File: config.mk
export PLATFORM = ihp-sg13g2
export DESIGN_NAME = mem_burst_reader
export DESIGN_NICKNAME = d
export VERILOG_FILES = /design/src/rtl/mem_burst_reader_pkg.sv /design/src/rtl/mem_burst_reader.sv
export SDC_FILE = /design/constraint.sdc
export NUM_CORES = 1
export LEC_CHECK = 0
export BUFFER_PORTS_ARGS = -buffer_cell sg13g2_buf_2
export CAP_MARGIN = 20
export CELL_PAD_IN_SITES_DETAIL_PLACEMENT = 1
export CELL_PAD_IN_SITES_GLOBAL_PLACEMENT = 2
export CORE_MARGIN = 22
export CORE_UTILIZATION = 35
export CTS_BUF_LIST = sg13g2_buf_2
export DETAILED_ROUTE_END_ITERATION = 7
export PLACE_DENSITY = 0.95
export SLEW_MARGIN = 15
export SYNTH_ARGS = -nofsm -noshare
export SYNTH_HDL_FRONTEND = slang
export SYNTH_SLANG_ARGS = --single-unit
File: constraint.sdc
create_clock -name clk -period 3 [get_ports clk]
set_input_delay 0.6 -clock clk [delete_from_list [all_inputs] [get_ports clk]]
set_output_delay 0.6 -clock clk [all_outputs]
set_load 0.01 [all_outputs]
File: src/rtl/mem_burst_reader_pkg.sv
// Shared definitions for the burst read initiator:
// FSM encodings and a constant-safe clog2.
package mem_burst_reader_pkg;

   localparam logic [1:0] ST_IDLE  = 2'd0;
   localparam logic [1:0] ST_READ  = 2'd1;
   localparam logic [1:0] ST_DRAIN = 2'd2;

   function automatic integer clog2(input integer v);
      integer r;
      integer x;
      r = 0;
      x = v - 1;
      while (x > 0) begin
         r = r + 1;
         x = x >> 1;
      end
      return r;
   endfunction

endpackage

File: src/rtl/mem_burst_reader.sv
// Burst read initiator: walks RAM addresses and streams each
// returned word through a single valid/ready output register.
module mem_burst_reader
   import mem_burst_reader_pkg::*;
#(
   parameter int WIDTH = 8,
   parameter int DEPTH = 16,
   localparam int ADDR = clog2(DEPTH)
) (
   input  logic             clk,
   input  logic             rst_n,
   input  logic             start,
   input  logic [ADDR-1:0]  start_addr,
   input  logic [ADDR:0]    length,
   output logic             busy,
   output logic             done,
   output logic [ADDR-1:0]  mem_read_addr,
   input  logic [WIDTH-1:0] mem_read_data,
   output logic [WIDTH-1:0] out_data,
   output logic             out_valid,
   input  logic             out_ready
);

   logic [1:0]       state_q, state_d;
   logic [ADDR-1:0]  addr_q, addr_d;
   logic [ADDR:0]    rem_q, rem_d;
   logic [WIDTH-1:0] data_q, data_d;
   logic             valid_q, valid_d;
   logic             busy_q, busy_d;
   logic             done_q, done_d;
   logic             slot_free;
   logic [ADDR-1:0]  addr_inc;

   assign slot_free = !valid_q || out_ready;
   assign addr_inc  = (addr_q == ADDR'(DEPTH - 1)) ? '0 : addr_q + 1'b1;

   always_comb begin
      state_d = state_q;
      addr_d  = addr_q;
      rem_d   = rem_q;
      data_d  = data_q;
      valid_d = valid_q;
      busy_d  = busy_q;
      done_d  = 1'b0;
      unique case (state_q)
         ST_IDLE: begin
            if (start) begin
               if (length != '0) begin
                  addr_d  = start_addr;
                  rem_d   = length;
                  busy_d  = 1'b1;
                  state_d = ST_READ;
               end else begin
                  done_d = 1'b1;
               end
            end
         end
         ST_READ: begin
            // Capture only when the output register can take a word
            if (slot_free) begin
               data_d  = mem_read_data;
               valid_d = 1'b1;
               addr_d  = addr_inc;
               rem_d   = rem_q - 1'b1;
               if (rem_q == (ADDR + 1)'(1)) begin
                  state_d = ST_DRAIN;
               end
            end
         end
         ST_DRAIN: begin
            if (valid_q && out_ready) begin
               valid_d = 1'b0;
               done_d  = 1'b1;
               busy_d  = 1'b0;
               state_d = ST_IDLE;
            end
         end
         default: begin
            state_d = ST_IDLE;
         end
      endcase
   end

   always_ff @(posedge clk) begin
      if (!rst_n) begin
         state_q <= ST_IDLE;
         addr_q  <= '0;
         rem_q   <= '0;
         data_q  <= '0;
         valid_q <= 1'b0;
         busy_q  <= 1'b0;
         done_q  <= 1'b0;
      end else begin
         state_q <= state_d;
         addr_q  <= addr_d;
         rem_q   <= rem_d;
         data_q  <= data_d;
         valid_q <= valid_d;
         busy_q  <= busy_d;
         done_q  <= done_d;
      end
   end

   assign busy          = busy_q;
   assign done          = done_q;
   assign mem_read_addr = addr_q;
   assign out_data      = data_q;
   assign out_valid     = valid_q;

endmodule

# Word level (Yosys, flattened, before mapping)
# Cells that the tools add are included.
# word_totals
ff_bits	22
inputBits	21
wordCells	56
# classes
n_addsub	2
n_eq_ne	9
muxes	25
reduce_logical	13
# ops
cell	count
$mux W4	4
$mux W5	3
$mux W2	5
$ne A2 B2 Y1 const B	5
$pmux W5 S2	1
$pmux W4 S2	1
$reduce_and A4 Y1	2
$mux W1	7
$pmux W1 S2	3
$pmux W2 S3	1
$reduce_bool A2 Y1	3
$eq A5 B1 Y1 const B	1
$reduce_and A5 Y1	1
$reduce_bool A5 Y1	1
$sub A5 B1 Y5 const B	1
$add A4 B1 Y4 const B	1
$eq A4 B4 Y1 const B	1
$reduce_and A3 Y1	1
$eq A2 B1 Y1 const B	1
$eq A2 B2 Y1 const B	1
$logic_not A2 Y1	1
$reduce_and A2 Y1	1
$logic_and A1 B1 Y1	1
$logic_not A1 Y1	1
$logic_or A1 B1 Y1	1

# Logic depth before layout (Yosys ltp)
# Gate-level depths: netlist of run 1.
# logic_depth
ltp_word	4
depth_mapped	7

# Least setup slack after synthesis of run 1
# OpenSTA, ideal clock, no wires.
# synth_timing
kind	input-to-reg
from	input port out_ready
to	register addr_q[3] (netlist: mem_read_addr[3])
setup_ns	0.138
t_arrival_ns	1.190
required_ns	2.862
path_slack_ns	1.672
path_stages	5
path_buffers	0
path_cell_list	nand3b_1 > nand3b_1 > nand2b_2 > a21o_1 > a221oi_1
# synth_via
elab_chain_cells	3
# synth_lines
element	line	text
from (decl)	mem_burst_reader.sv:21	input logic out_ready
$logic_or A1 B1 Y1	mem_burst_reader.sv:34	assign slot_free = !valid_q || out_ready;
$ne A2 B2 Y1 (no source line)	-	
$reduce_and A4 Y1 (no source line)	-	
to (signal assigned)	mem_burst_reader.sv:95	addr_q <= addr_d;
to (decl)	mem_burst_reader.sv:25	logic [ADDR-1:0] addr_q, addr_d;
# No other way between the ends.
# A chain may end at the register's enable or synchronous reset.

# Worst setup path in the final report of run 1
# layout_timing
from	register state_q[0]
to	register rem_q[2]
# layout_via
elab_chain_cells	3
word_cells_on_any_way	8
# layout_lines
element	line	text
from (decl)	mem_burst_reader.sv:24	logic [1:0] state_q, state_d;
from (signal assigned)	mem_burst_reader.sv:94	state_q <= state_d;
$eq A2 B1 Y1 or $logic_not A2 Y1 (tied branches)	mem_burst_reader.sv:45	unique case (state_q)
$ne A2 B2 Y1 (no source line) or $reduce_bool A2 Y1 (tied branches)	-	
$reduce_and A4 Y1 (no source line)	-	
to (signal assigned)	mem_burst_reader.sv:96	rem_q <= rem_d;
to (decl)	mem_burst_reader.sv:26	logic [ADDR:0] rem_q, rem_d;
# Several ways; a longest one is shown, not always the timed one.

==> results.txt, run 1 <==
The area growth from synthesis to layout is 24.1%. The number of H-tree branching levels is 2. The cell at the root of the clock tree is buf_2.

The maximum number of pins on one net before global-route repair came out at 9. The number of pins exceeding their max-slew limit in the final report came out at 0. The number of hold violations in the final report is 0. The reported max-cap violation count is 0. Setup violations remaining at the end of the flow were counted as 0.

The synthesis warning total came out at 1. Measured along the y axis, the die boundary spans 123 µm. Measured against its own limit, the worst slew margin works out to 0.872. The number of instances in the synthesized netlist came out at 141. The slew of the pin with the lowest slew margin came out at 0.322 ns. The sequential fraction of design power came out at 0.679. After detailed routing, the average wire length per cell comes to 24.3 µm. The area of the core came out at 5910 µm². The number of unique standard cell types used by synthesis came out at 27. The worst hold margin is 0.323 ns. Setup repair after global routing left no endpoint under its margin. The signal arrival time at the worst endpoint came out at 1.53 ns. The number of nets with antenna violations after detailed routing came out at 0.

The detailed-route via count came out at 1198. Including well taps, the total number of placed cells is 200. The average via count per standard cell came out at 5.79. The die outline width came out at 123 µm. The share of total power dissipated in combinational logic is 0.170. The Metal4 wire length came out at 129 µm. On the critical path, the stage with the largest delay is an instance of dfrbpq_1.

In the post-synthesis netlist, the biggest area contributors are dfrbpq_1 (50%), a21oi_1 (8.4%), o21ai_1 (8.4%). Wire segments on Metal3 add up to 2090 µm in the final route. On the worst path, the slowest cell contributes a delay of 0.19 ns. The clock tree from TritonCTS is built.

In the global route stage, overall resource usage came out at 0.0481. The count of TritonRoute iterations in the first routing pass is 4. The clock network fraction of total power is 0.151. The count of standard-cell rows came out at 20. The path class of the tightest hold or removal check is reg -> reg.

Once placement finished, the instance area stood at 2640 µm². The later pin in the worst-skew pair is clocked with a latency of 0.20 ns. VDD sags by at most 1.70 mV. The number of nets in the layout came out at 228.

The number of synthesized register bits came out at 22. The global-route congestion overflow total is 0. The overall power after layout is 0.658 mW. The topmost layer with routed signal wires is Metal4. The clock slew seen by the registers of the worst setup and hold paths came out at 0.07 ns. Buffers inserted to repair hold after CTS numbered 0. The fraction of the yosys area taken by sequential cells came out at 0.497. The share of cells above drive strength 1 is 0.217. Buffers placed on the I/O ports in this run total 35. The number of well taps is 0. The critical path is of the reg -> reg type. The worst setup path is captured at a register. The fraction of post-synthesis cell area in the top cell type by area came out at 0.497. No sink is reached through more buffers than the 2 on the longest clock path. Power spread over the standard cell area amounts to 244 nW/µm². The power spent charging and discharging nets came out at 0.145 mW. The detailed placement HPWL came out at 4180 µm. The detailed router finished its first iteration with 81 violations. For this run, the number of standard cells in the final layout without fillers is 207.

In this design, the largest share of critical-path delay is due to simple AND/OR/NAND/NOR gates. The routed wire length came out at 5040 µm. At the worst endpoint, the required time is 3.09 ns.

Once the clock tree was built, the setup fixing pass inserted 0 buffers. The cell repeated most along the worst path is buf_1. The total CTS buffers came out at 5. The detailed-route DRC error count came out at 0. The cell taking the most area after synthesis is dfrbpq_1. For the final database, setup skew stands at 0.00464 ns. After synthesis, the mean cell area works out to 15.4 µm². The initial antenna violation count came out at 0. The run finished with clean final reports. The max-fanout violation count came to 0.

The post-route clock period utilization is 0.477. The clock period minus final worst setup slack is 1.43 ns. The number of gates given a new drive strength after cts is 0. The count of buffer and inverter cells on the critical path is 3.

The final total negative setup slack is 0 ns. The final estimated routing congestion in global placement came out at 0.540. The synthesized netlist occupies a cell area of 2170 µm².

The leakage power came out at 191 nW. The initial cell density of the core came out at 0.367. The via count of the first global-routing pass is 1295.

The internal portion of total power is 0.513 mW. The final non-filler cell area came out at 2690 µm². The first global-routing pass estimated 8190 µm of wire. The number of inserted diodes is 0. Clock tree synthesis found a total of 22 sinks. The switching power share of the total is 0.220.

The signal on the critical path passes through buf_1, buf_1, nand2b_1, buf_1, nor4_1, a21oi_1, nor3_1, or2_1. The worst setup path is launched from a register. In this run the worst path has a maximum fanout of 8. The sum of routed wire segments on Metal2 is 2810 µm. Derived from the worst setup path, the maximum achievable clock frequency is 698 MHz. The number of top-level pins came out at 36. The total die area came out at 15100 µm².
==> through the flow <==
| stage | setup WS [ns] | utilization |
|---|---|---|
| 2_1_floorplan | 1.67 | - |
| 3_3_place_gp | 1.39 | 0.446 |
| 3_5_place_dp | 1.37 | 0.446 |
| 4_1_cts | 1.56 | 0.455 |
| 5_1_grt | 1.47 | 0.455 |
| 6_report | 1.57 | 0.455 |
==> cells in the final DEF (no fill, tap or decap), drive strengths merged, types with 4 or more instances in the layout <==
cell type  instances
a21oi             20
buf               49
dfrbpq            22
inv                9
nand2             15
nand2b             6
nand3              4
nor2              10
nor2b              5
nor3               7
nor4               4
o21ai             20
tiehi             22
==> final timing paths <==
check | end | start | slack [ns] | cells after the start
max | rem_q[2]$_SDFFE_PN0P_ | state_q[0]$_SDFFE_PN0P_ | 1.57 | 8
min | out_data[6]$_SDFFE_PN0P_ | out_data[6]$_SDFFE_PN0P_ | 0.32 | 2
max reg2reg | rem_q[2]$_SDFFE_PN0P_ | state_q[0]$_SDFFE_PN0P_ | 1.57 | 8
min reg2reg | out_data[6]$_SDFFE_PN0P_ | out_data[6]$_SDFFE_PN0P_ | 0.32 | 2
==> state kept, by name, summed over array words and instances, names as in the netlist <==
signal         cells
busy               1
done               1
mem_read_addr      4
out_data           8
out_valid          1
rem_q              5
state_q            2
==> layer usage <==
layer / up-vias / global-route usage
Metal2: 552 / 0.129
Metal4: 0 / 0
Metal1: 619 / -
Metal3: 27 / 0.0706
Metal5: - / 0
==> tightest hold or removal path, stage by stage (launching register included) <==
cell      delay, ns
dfrbpq_1       0.19
o21ai_1        0.04
a21oi_1        0.06
==> power by group through the flow <==
| stage | Combinational [mW] | Sequential, mW | Clock (mW) |
|---|---|---|---|
| 2_1_floorplan | 0.0691 | 0.454 | 0 |
| 3_3_place_gp | 0.108 | 0.453 | 0 |
| 3_5_place_dp | 0.112 | 0.454 | 0 |
| 4_1_cts | 0.113 | 0.446 | 0.104 |
| 5_1_grt | 0.127 | 0.448 | 0.115 |
| 6_report | 0.112 | 0.447 | 0.0990 |
==> cell families (layout without fill, tap and decap cells) <==
kind of cell / Yosys count / count (layout) / share of synthesized area
other: 1 / 22 / 0.00334
AOI/OAI and AO/OA: 48 / 48 / 0.214
and+or+nand+nor: 57 / 57 / 0.237
DFF: 22 / 22 / 0.497
buffers and inverters: 13 / 58 / 0.0493
==> cells in the mapped netlist (all sizes together) <==
library cell and n:
nand3 4, nand2b 6, nor4 4, a221oi 3
nor2 10, o21ai 20, and2 2, nand3b 2
tiehi 1, nand2 15, buf 6, a21oi 20
a21o 2, nor3 7, or2 2, inv 7
dfrbpq 22, nor2b 5, a22oi 3
==> cell type report <==
class | count | area (µm²)
Tie cell | 22 | 160
Fill cell | 439 | 3220
Timing Repair Buffer | 44 | 383
Clock buffer | 5 | 45.4
Clock inverter | 2 | 10.9
Multi-Input combinational cell | 105 | 978
Inverter | 7 | 38.1
Sequential cell | 22 | 1080
Power figures use the tool's default switching activity.
==> run 2, diff against run 1 <==
Settings changed: CORE_UTILIZATION 35 to 31, PLACE_DENSITY 0.95 to 0.89.
Clock period 3 ns to 1.2 ns, I/O delays scaled along.
==> results.txt, run 2 (synthesized netlist as in run 1, its figures left out) <==
The min-delay analysis places its worst path in the category in -> reg. Input and output buffers added on the ports amount to 35. The startpoint class of the critical path is a register. The power spent charging and discharging nets is 0.373 mW. The non-filler instance count after layout is 212. Including well taps, the total number of placed cells is 205.

The number of hold violations in the final report is 0. The floorplan has 21 rows. The number of setup buffers added after CTS is 0. For this configuration, the core starts out at a cell density of 0.327.

The worst setup path is captured at a register. The final setup violation count came out at 0. The sum of routed wire segments on Metal2 is 2760 µm. The number of top-level pins came out at 36.

The tree is rooted in a buf_2. The cell area after placement came out at 2690 µm². The violation count after the first detailed-routing iteration came out at 70. The number of well taps came out at 0. The max-fanout violation count came out at 0.

The signal arrival time at the worst endpoint came out at 1.19 ns. The detailed-route via count came out at 1171. The highest attainable clock frequency is 902 MHz. The total die area is 16300 µm². Signal routing reaches up to Metal4. The final estimated routing congestion in global placement is 0.534. The overall power after layout is 1.67 mW. The sequential fraction of design power came out at 0.671. The die height is 128 µm. The combinational group share of total power is 0.178. For the worst setup path, the data required time is 1.28 ns. The initial antenna violation count is 0. The critical path ends at rem_q[4]$_SDFFE_PN0P_.

The first global-routing pass estimated 7970 µm of wire. The cell count of the worst reg-to-reg path came out at 7. In this run the worst path has a maximum fanout of 6. Setup repair after global routing left no endpoint under its margin.

The total CTS buffers came out at 5. The reported max-cap violation count is 0. The final non-filler cell area came out at 2770 µm². In the routed design, unresolved DRC markers number 0. In this run the critical register-to-register path is captured at rem_q[4]$_SDFFE_PN0P_.

The post-route clock period utilization is 0.923. The most common cell after layout, fill and taps aside is buf_2. The average detailed-routed wire length per instance came out at 24.4 µm. The clock network fraction of total power is 0.152.

The die outline width is 128 µm. The count of nets left with antenna violations once routing finished came out at 0. The switching power share of the total is 0.223. The number of inserted diodes is 0. Entering global routing, the biggest net connects 9 pins. After layout, the minimum clock period comes to 1.11 ns. TritonCTS built the clock tree.

Across the VDD grid, the largest voltage drop is 3.41 mV. The run finished with clean final reports. The flip-flop count of the largest register after layout is 8. In this run the worst setup path begins at state_q[0]$_SDFFE_PN0P_. The global-route congestion overflow total is 0. After clock tree synthesis, the flow added hold-fix buffers numbering 0. The internal portion of total power is 1.30 mW. Once layout is complete, the utilization of the core stands at 0.417. The worst register-to-register path begins at state_q[0]$_SDFFE_PN0P_. The slack of the worst reg-to-reg path is 0.09 ns. The Metal3 routed wirelength came out at 2350 µm. The area growth from synthesis to final layout is 27.5%.

The routed wire length is 5180 µm. In the layout the commonest cells are buf_2 (43), tiehi (22), dfrbpq_1 (21). The headroom to the max-slew limit is 0.911. The number of pins exceeding their max-slew limit in the final report is 0. The number of nets in the layout came out at 233.

The slew of the pin with the lowest slew margin came out at 0.223 ns. The TritonCTS sink count is 22. The largest buffer count on any clock path is 2. Between clock sinks in the finished design, the worst skew comes to 0.00692 ns. The count of TritonRoute iterations in the first routing pass is 4.

Dividing the detail-routed via count by the number of cells gives 5.52. The via count of the first global-routing pass came out at 1291. The clock reaches the later pin of the worst-skew pair after 0.21 ns.

In the global route stage, overall resource usage came out at 0.0454. The leakage power is 231 nW. The final total negative setup slack is 0 ns. The critical path start-end classification is reg -> reg.

The area of the core came out at 6630 µm². The share of cells above drive strength 1 is 0.245. The power density relative to cell area came out at 604 nW/µm².

The number of H-tree branching levels came out at 2. The clock slew seen by the registers of the worst setup and hold paths is 0.07 ns. Detailed routing placed a total of 73 µm of wire on Metal4. The detailed placement HPWL is 4200 µm.
run 2: cell count changes in the layout (fill, tap and decap cells not counted):
| cell | delta |
|---|---|
| nor4_2 | +1 |
| buf_8 | +1 |
| nor2_1 | -1 |
| nor2_2 | +1 |
| buf_2 | +3 |
| nor4_1 | -1 |
| buf_1 | +1 |
| dfrbpq_1 | -1 |
| dfrbpq_2 | +1 |
run 2: per-stage QoR:
stage / hold WS, ns / setup WS [ns]
CTS: 0.184 / 0.0276
detailed placement: 0.300 / 0.0460
global route: 0.162 / 0.0181
finish: 0.191 / 0.0918
global placement: 0.282 / 0.0679
floorplan: 0.290 / 0.211
run 2: area by class of cell:
class | count | area [µm²]
clock inverter | 2 | 10.9
sequential | 22 | 1080
inverter | 7 | 38.1
tie | 22 | 160
timing repair buffer | 49 | 441
fill | 504 | 3860
clock buffer | 5 | 45.4
multi-input combinational | 105 | 992
run 2: worst min path at each step:
stage / slack (ns) / depth (start not counted) / start / end
after floorplan: 0.29 / 2 / busy$_SDFFE_PN0P_ / busy$_SDFFE_PN0P_
after global placement: 0.28 / 2 / busy$_SDFFE_PN0P_ / busy$_SDFFE_PN0P_
after detailed placement: 0.30 / 2 / busy$_SDFFE_PN0P_ / busy$_SDFFE_PN0P_
after CTS: 0.18 / 3 / mem_read_data[2] / out_data[2]$_SDFFE_PN0P_
after global routing: 0.16 / 3 / mem_read_data[2] / out_data[2]$_SDFFE_PN0P_
final: 0.19 / 3 / mem_read_data[2] / out_data[2]$_SDFFE_PN0P_
run 2: power groups by stage:
stage	logic [mW]	registers (mW)	clock network, mW
global placement	0.287	1.14	0
CTS	0.294	1.12	0.265
finish	0.297	1.12	0.253
detailed placement	0.294	1.14	0
floorplan	0.173	1.13	0
global route	0.331	1.13	0.295
run 2: worst max-delay path, stage by stage, from the launching register on:
cell      delay, ns
dfrbpq_2       0.23
buf_2          0.11
nand2b_1       0.18
buf_1          0.17
nor2_1         0.07
a22oi_1        0.06
nand2b_1       0.09
a21oi_1        0.06
run 2: what timing repair did:
item                                    CTS  global route
endpoints found under the setup margin    0            11
endpoints found under the hold margin     0             0
resized for setup                         0             3
run 2: layer usage:
layer,vias to the layer above,track usage
Metal5,-,0
Metal4,0,0
Metal3,16,0.0755
Metal2,525,0.111
Metal1,630,-
==> run 3, diff against run 2 <==
==> constraint.sdc (replaced) <==
create_clock -name clk -period 1.2 [get_ports clk]
set_input_delay 0.12 -clock clk [delete_from_list [all_inputs] [get_ports clk]]
set_output_delay 0.12 -clock clk [all_outputs]
set_load 0.01 [all_outputs]
==> results.txt, run 3 (synthesized netlist as in run 1, its figures left out) <==
The flip-flop count of the largest register after layout came out at 8. The footprint of the multi-input gates came out at 982 µm². The largest fanout of any net on the critical path is 8.

The max-fanout violation count is 0. In this run the critical register-to-register path is launched from state_q[0]$_SDFFE_PN0P_. The die height came out at 128 µm.

Hold is met by 0.0865 ns. The number of nets with antenna violations after detailed routing came out at 0. The HPWL after detailed placement is 4330 µm. The total CTS buffers is 5. The clock period could shrink to 1.12 ns.

The detailed-route DRC error count came out at 0. The die outline width is 128 µm. The first TritonRoute pass finished after 5 iterations. Setup total negative slack on the finished layout was measured at 0 ns. The Metal3 routed wirelength came out at 2330 µm. The cell at the root of the clock tree is buf_2. The worst hold path begins at mem_read_data[0]. The most common cell after layout, fill and taps aside is buf_2. For this design, the CTS-stage hold fixing added 0 buffers.

The area used by sequential logic in the layout came out at 1080 µm². The number of pins exceeding their max-slew limit in the final report came out at 0. The critical path is of the reg -> reg type. The internal power of the cells totals 1.29 mW. Of the total power, the clock network draws 0.147. The number of nets in the layout came out at 230.

Setup repair after global routing left no endpoint under its margin. After clock tree synthesis, the clock-pin slew on the worst setup and hold paths is 0.07 ns. The largest buffer count on any clock path is 2.

Port buffering added 35 buffers. The run finished with clean final reports. During tapcell insertion the tool placed 0 well taps. The number of top-level pins came out at 36. The combinational group share of total power came out at 0.178.

The Metal4 wire length came out at 136 µm. Compared with the post-synthesis result, the final layout area differs by 25.8%. TritonCTS built the clock tree. The clock insertion delay at the later pin of the skew report came out at 0.20 ns.

The clock skew came out at 0.0101 ns. The average detailed-routed wire length per instance is 25.0 µm. The final estimated routing congestion in global placement is 0.520.

The die covers 16300 µm². The routed wire length is 5220 µm. The maximum number of pins on one net before global-route repair is 9. The global-route congestion overflow total is 0.

The leakage power is 232 nW. The final setup violation count came out at 0. The worst voltage drop across the vdd grid is 6.73 mV.

The power spent charging and discharging nets came out at 0.367 mW. The share of total power dissipated in sequential elements is 0.675. The highest attainable clock frequency came out at 891 MHz. The data required time at the worst endpoint is 1.26 ns. The number of inserted diodes is 0. The initial utilization of the core area, before any placement, comes to 0.327. The routed layout has 1206 vias. The aggregate global-route resource usage came out at 0.0447. The number of H-tree branching levels is 2.

The global-route wire length before repair is 7980 µm. The initial antenna violation count came out at 0. The area of the core is 6630 µm². The top cell types in the final layout, fill and taps aside, are buf_2 (41), tiehi (22), dfrbpq_1 (21).

The TritonCTS sink count came out at 22. The headroom to the max-slew limit came out at 0.909. The via count of the first global-routing pass was 1242. Tracing the worst setup path back leads to its startpoint at state_q[0]$_SDFFE_PN0P_. The min-delay analysis places its worst path in the category in -> reg.

STA classifies the critical path startpoint as a register. The post-route clock period utilization is 0.936. Row generation in the floorplan step produced 21 rows. Data arrives at the worst endpoint at 1.18 ns. The number of hold violations in the final report is 0. The power density relative to cell area is 608 nW/µm². The share of cells above drive strength 1 came out at 0.234. The slew of the pin with the lowest slew margin came out at 0.229 ns.

The reported max-cap violation count came out at 0. The detailed router finished its first iteration with 70 violations. After detailed routing, the wire length on Metal2 is 2760 µm. The kind of end point of the critical path is a register. The average via count per standard cell came out at 5.77. The switching power share of the total came out at 0.221. The count of filler cells inserted in the layout is 507.
-- run 3: final cells by class --
type / instances / area share
Clock buffer: 5 / 0.0166
Clock inverter: 2 / 0.00399
Inverter: 7 / 0.0140
Multi-Input combinational cell: 105 / 0.359
Sequential cell: 22 / 0.395
Tie cell: 22 / 0.0585
Timing Repair Buffer: 46 / 0.152
-- run 3: layer usage --
layer / share of wire / global-route usage / vias up
Metal2: 0.53 / 0.115 / 549
Metal5: 0 / 0 / -
Metal4: 0.026 / 0 / 0
Metal3: 0.45 / 0.0697 / 33
Metal1: - / - / 624
-- run 3: what timing repair did --
| action | CTS | global route |
|---|---|---|
| setup buffers | 0 | 0 |
| endpoints found under the hold margin | 0 | 0 |
| setup endpoints to repair | 0 | 11 |
| resized for setup | 0 | 3 |
-- run 3: power by group through the flow --
stage / registers, mW / clock network (mW) / logic, mW
global placement: 1.13 / 0 / 0.281
CTS: 1.12 / 0.264 / 0.294
global route: 1.12 / 0.284 / 0.328
finish: 1.12 / 0.245 / 0.295
detailed placement: 1.14 / 0 / 0.292
floorplan: 1.13 / 0 / 0.173
-- run 3: final timing paths --
kind	slack, ns	cells past startpoint	endpoint
worst max-delay path	0.08	5	mem_read_addr[3]$_SDFFE_PN0P_
worst min-delay path	0.09	3	out_data[0]$_SDFFE_PN0P_
worst max register to register	0.08	5	mem_read_addr[3]$_SDFFE_PN0P_
worst min register to register	0.31	2	busy$_SDFFE_PN0P_
-- run 3: stage by stage --
| step | total power, mW | setup slack, ns | area, µm² | utilization | std cells |
|---|---|---|---|---|---|
| after floorplan | 1.31 | 0.211 | 2320 | - | 162 |
| after global placement | 1.41 | 0.126 | 2670 | 0.402 | 202 |
| after CTS | 1.68 | 0.0311 | 2720 | 0.411 | 209 |
| after global routing | 1.73 | 0.0399 | 2730 | 0.412 | 209 |
| after detailed placement | 1.43 | 0.0707 | 2670 | 0.402 | 202 |
| final | 1.66 | 0.0774 | 2730 | 0.412 | 209 |
-- run 3: critical path, cell delays in order (launching register included) --
cell	delay (ns)
dfrbpq_2	0.25
or2_1	0.10
nand3b_1	0.14
nand2b_2	0.20
a21o_1	0.13
a221oi_1	0.15
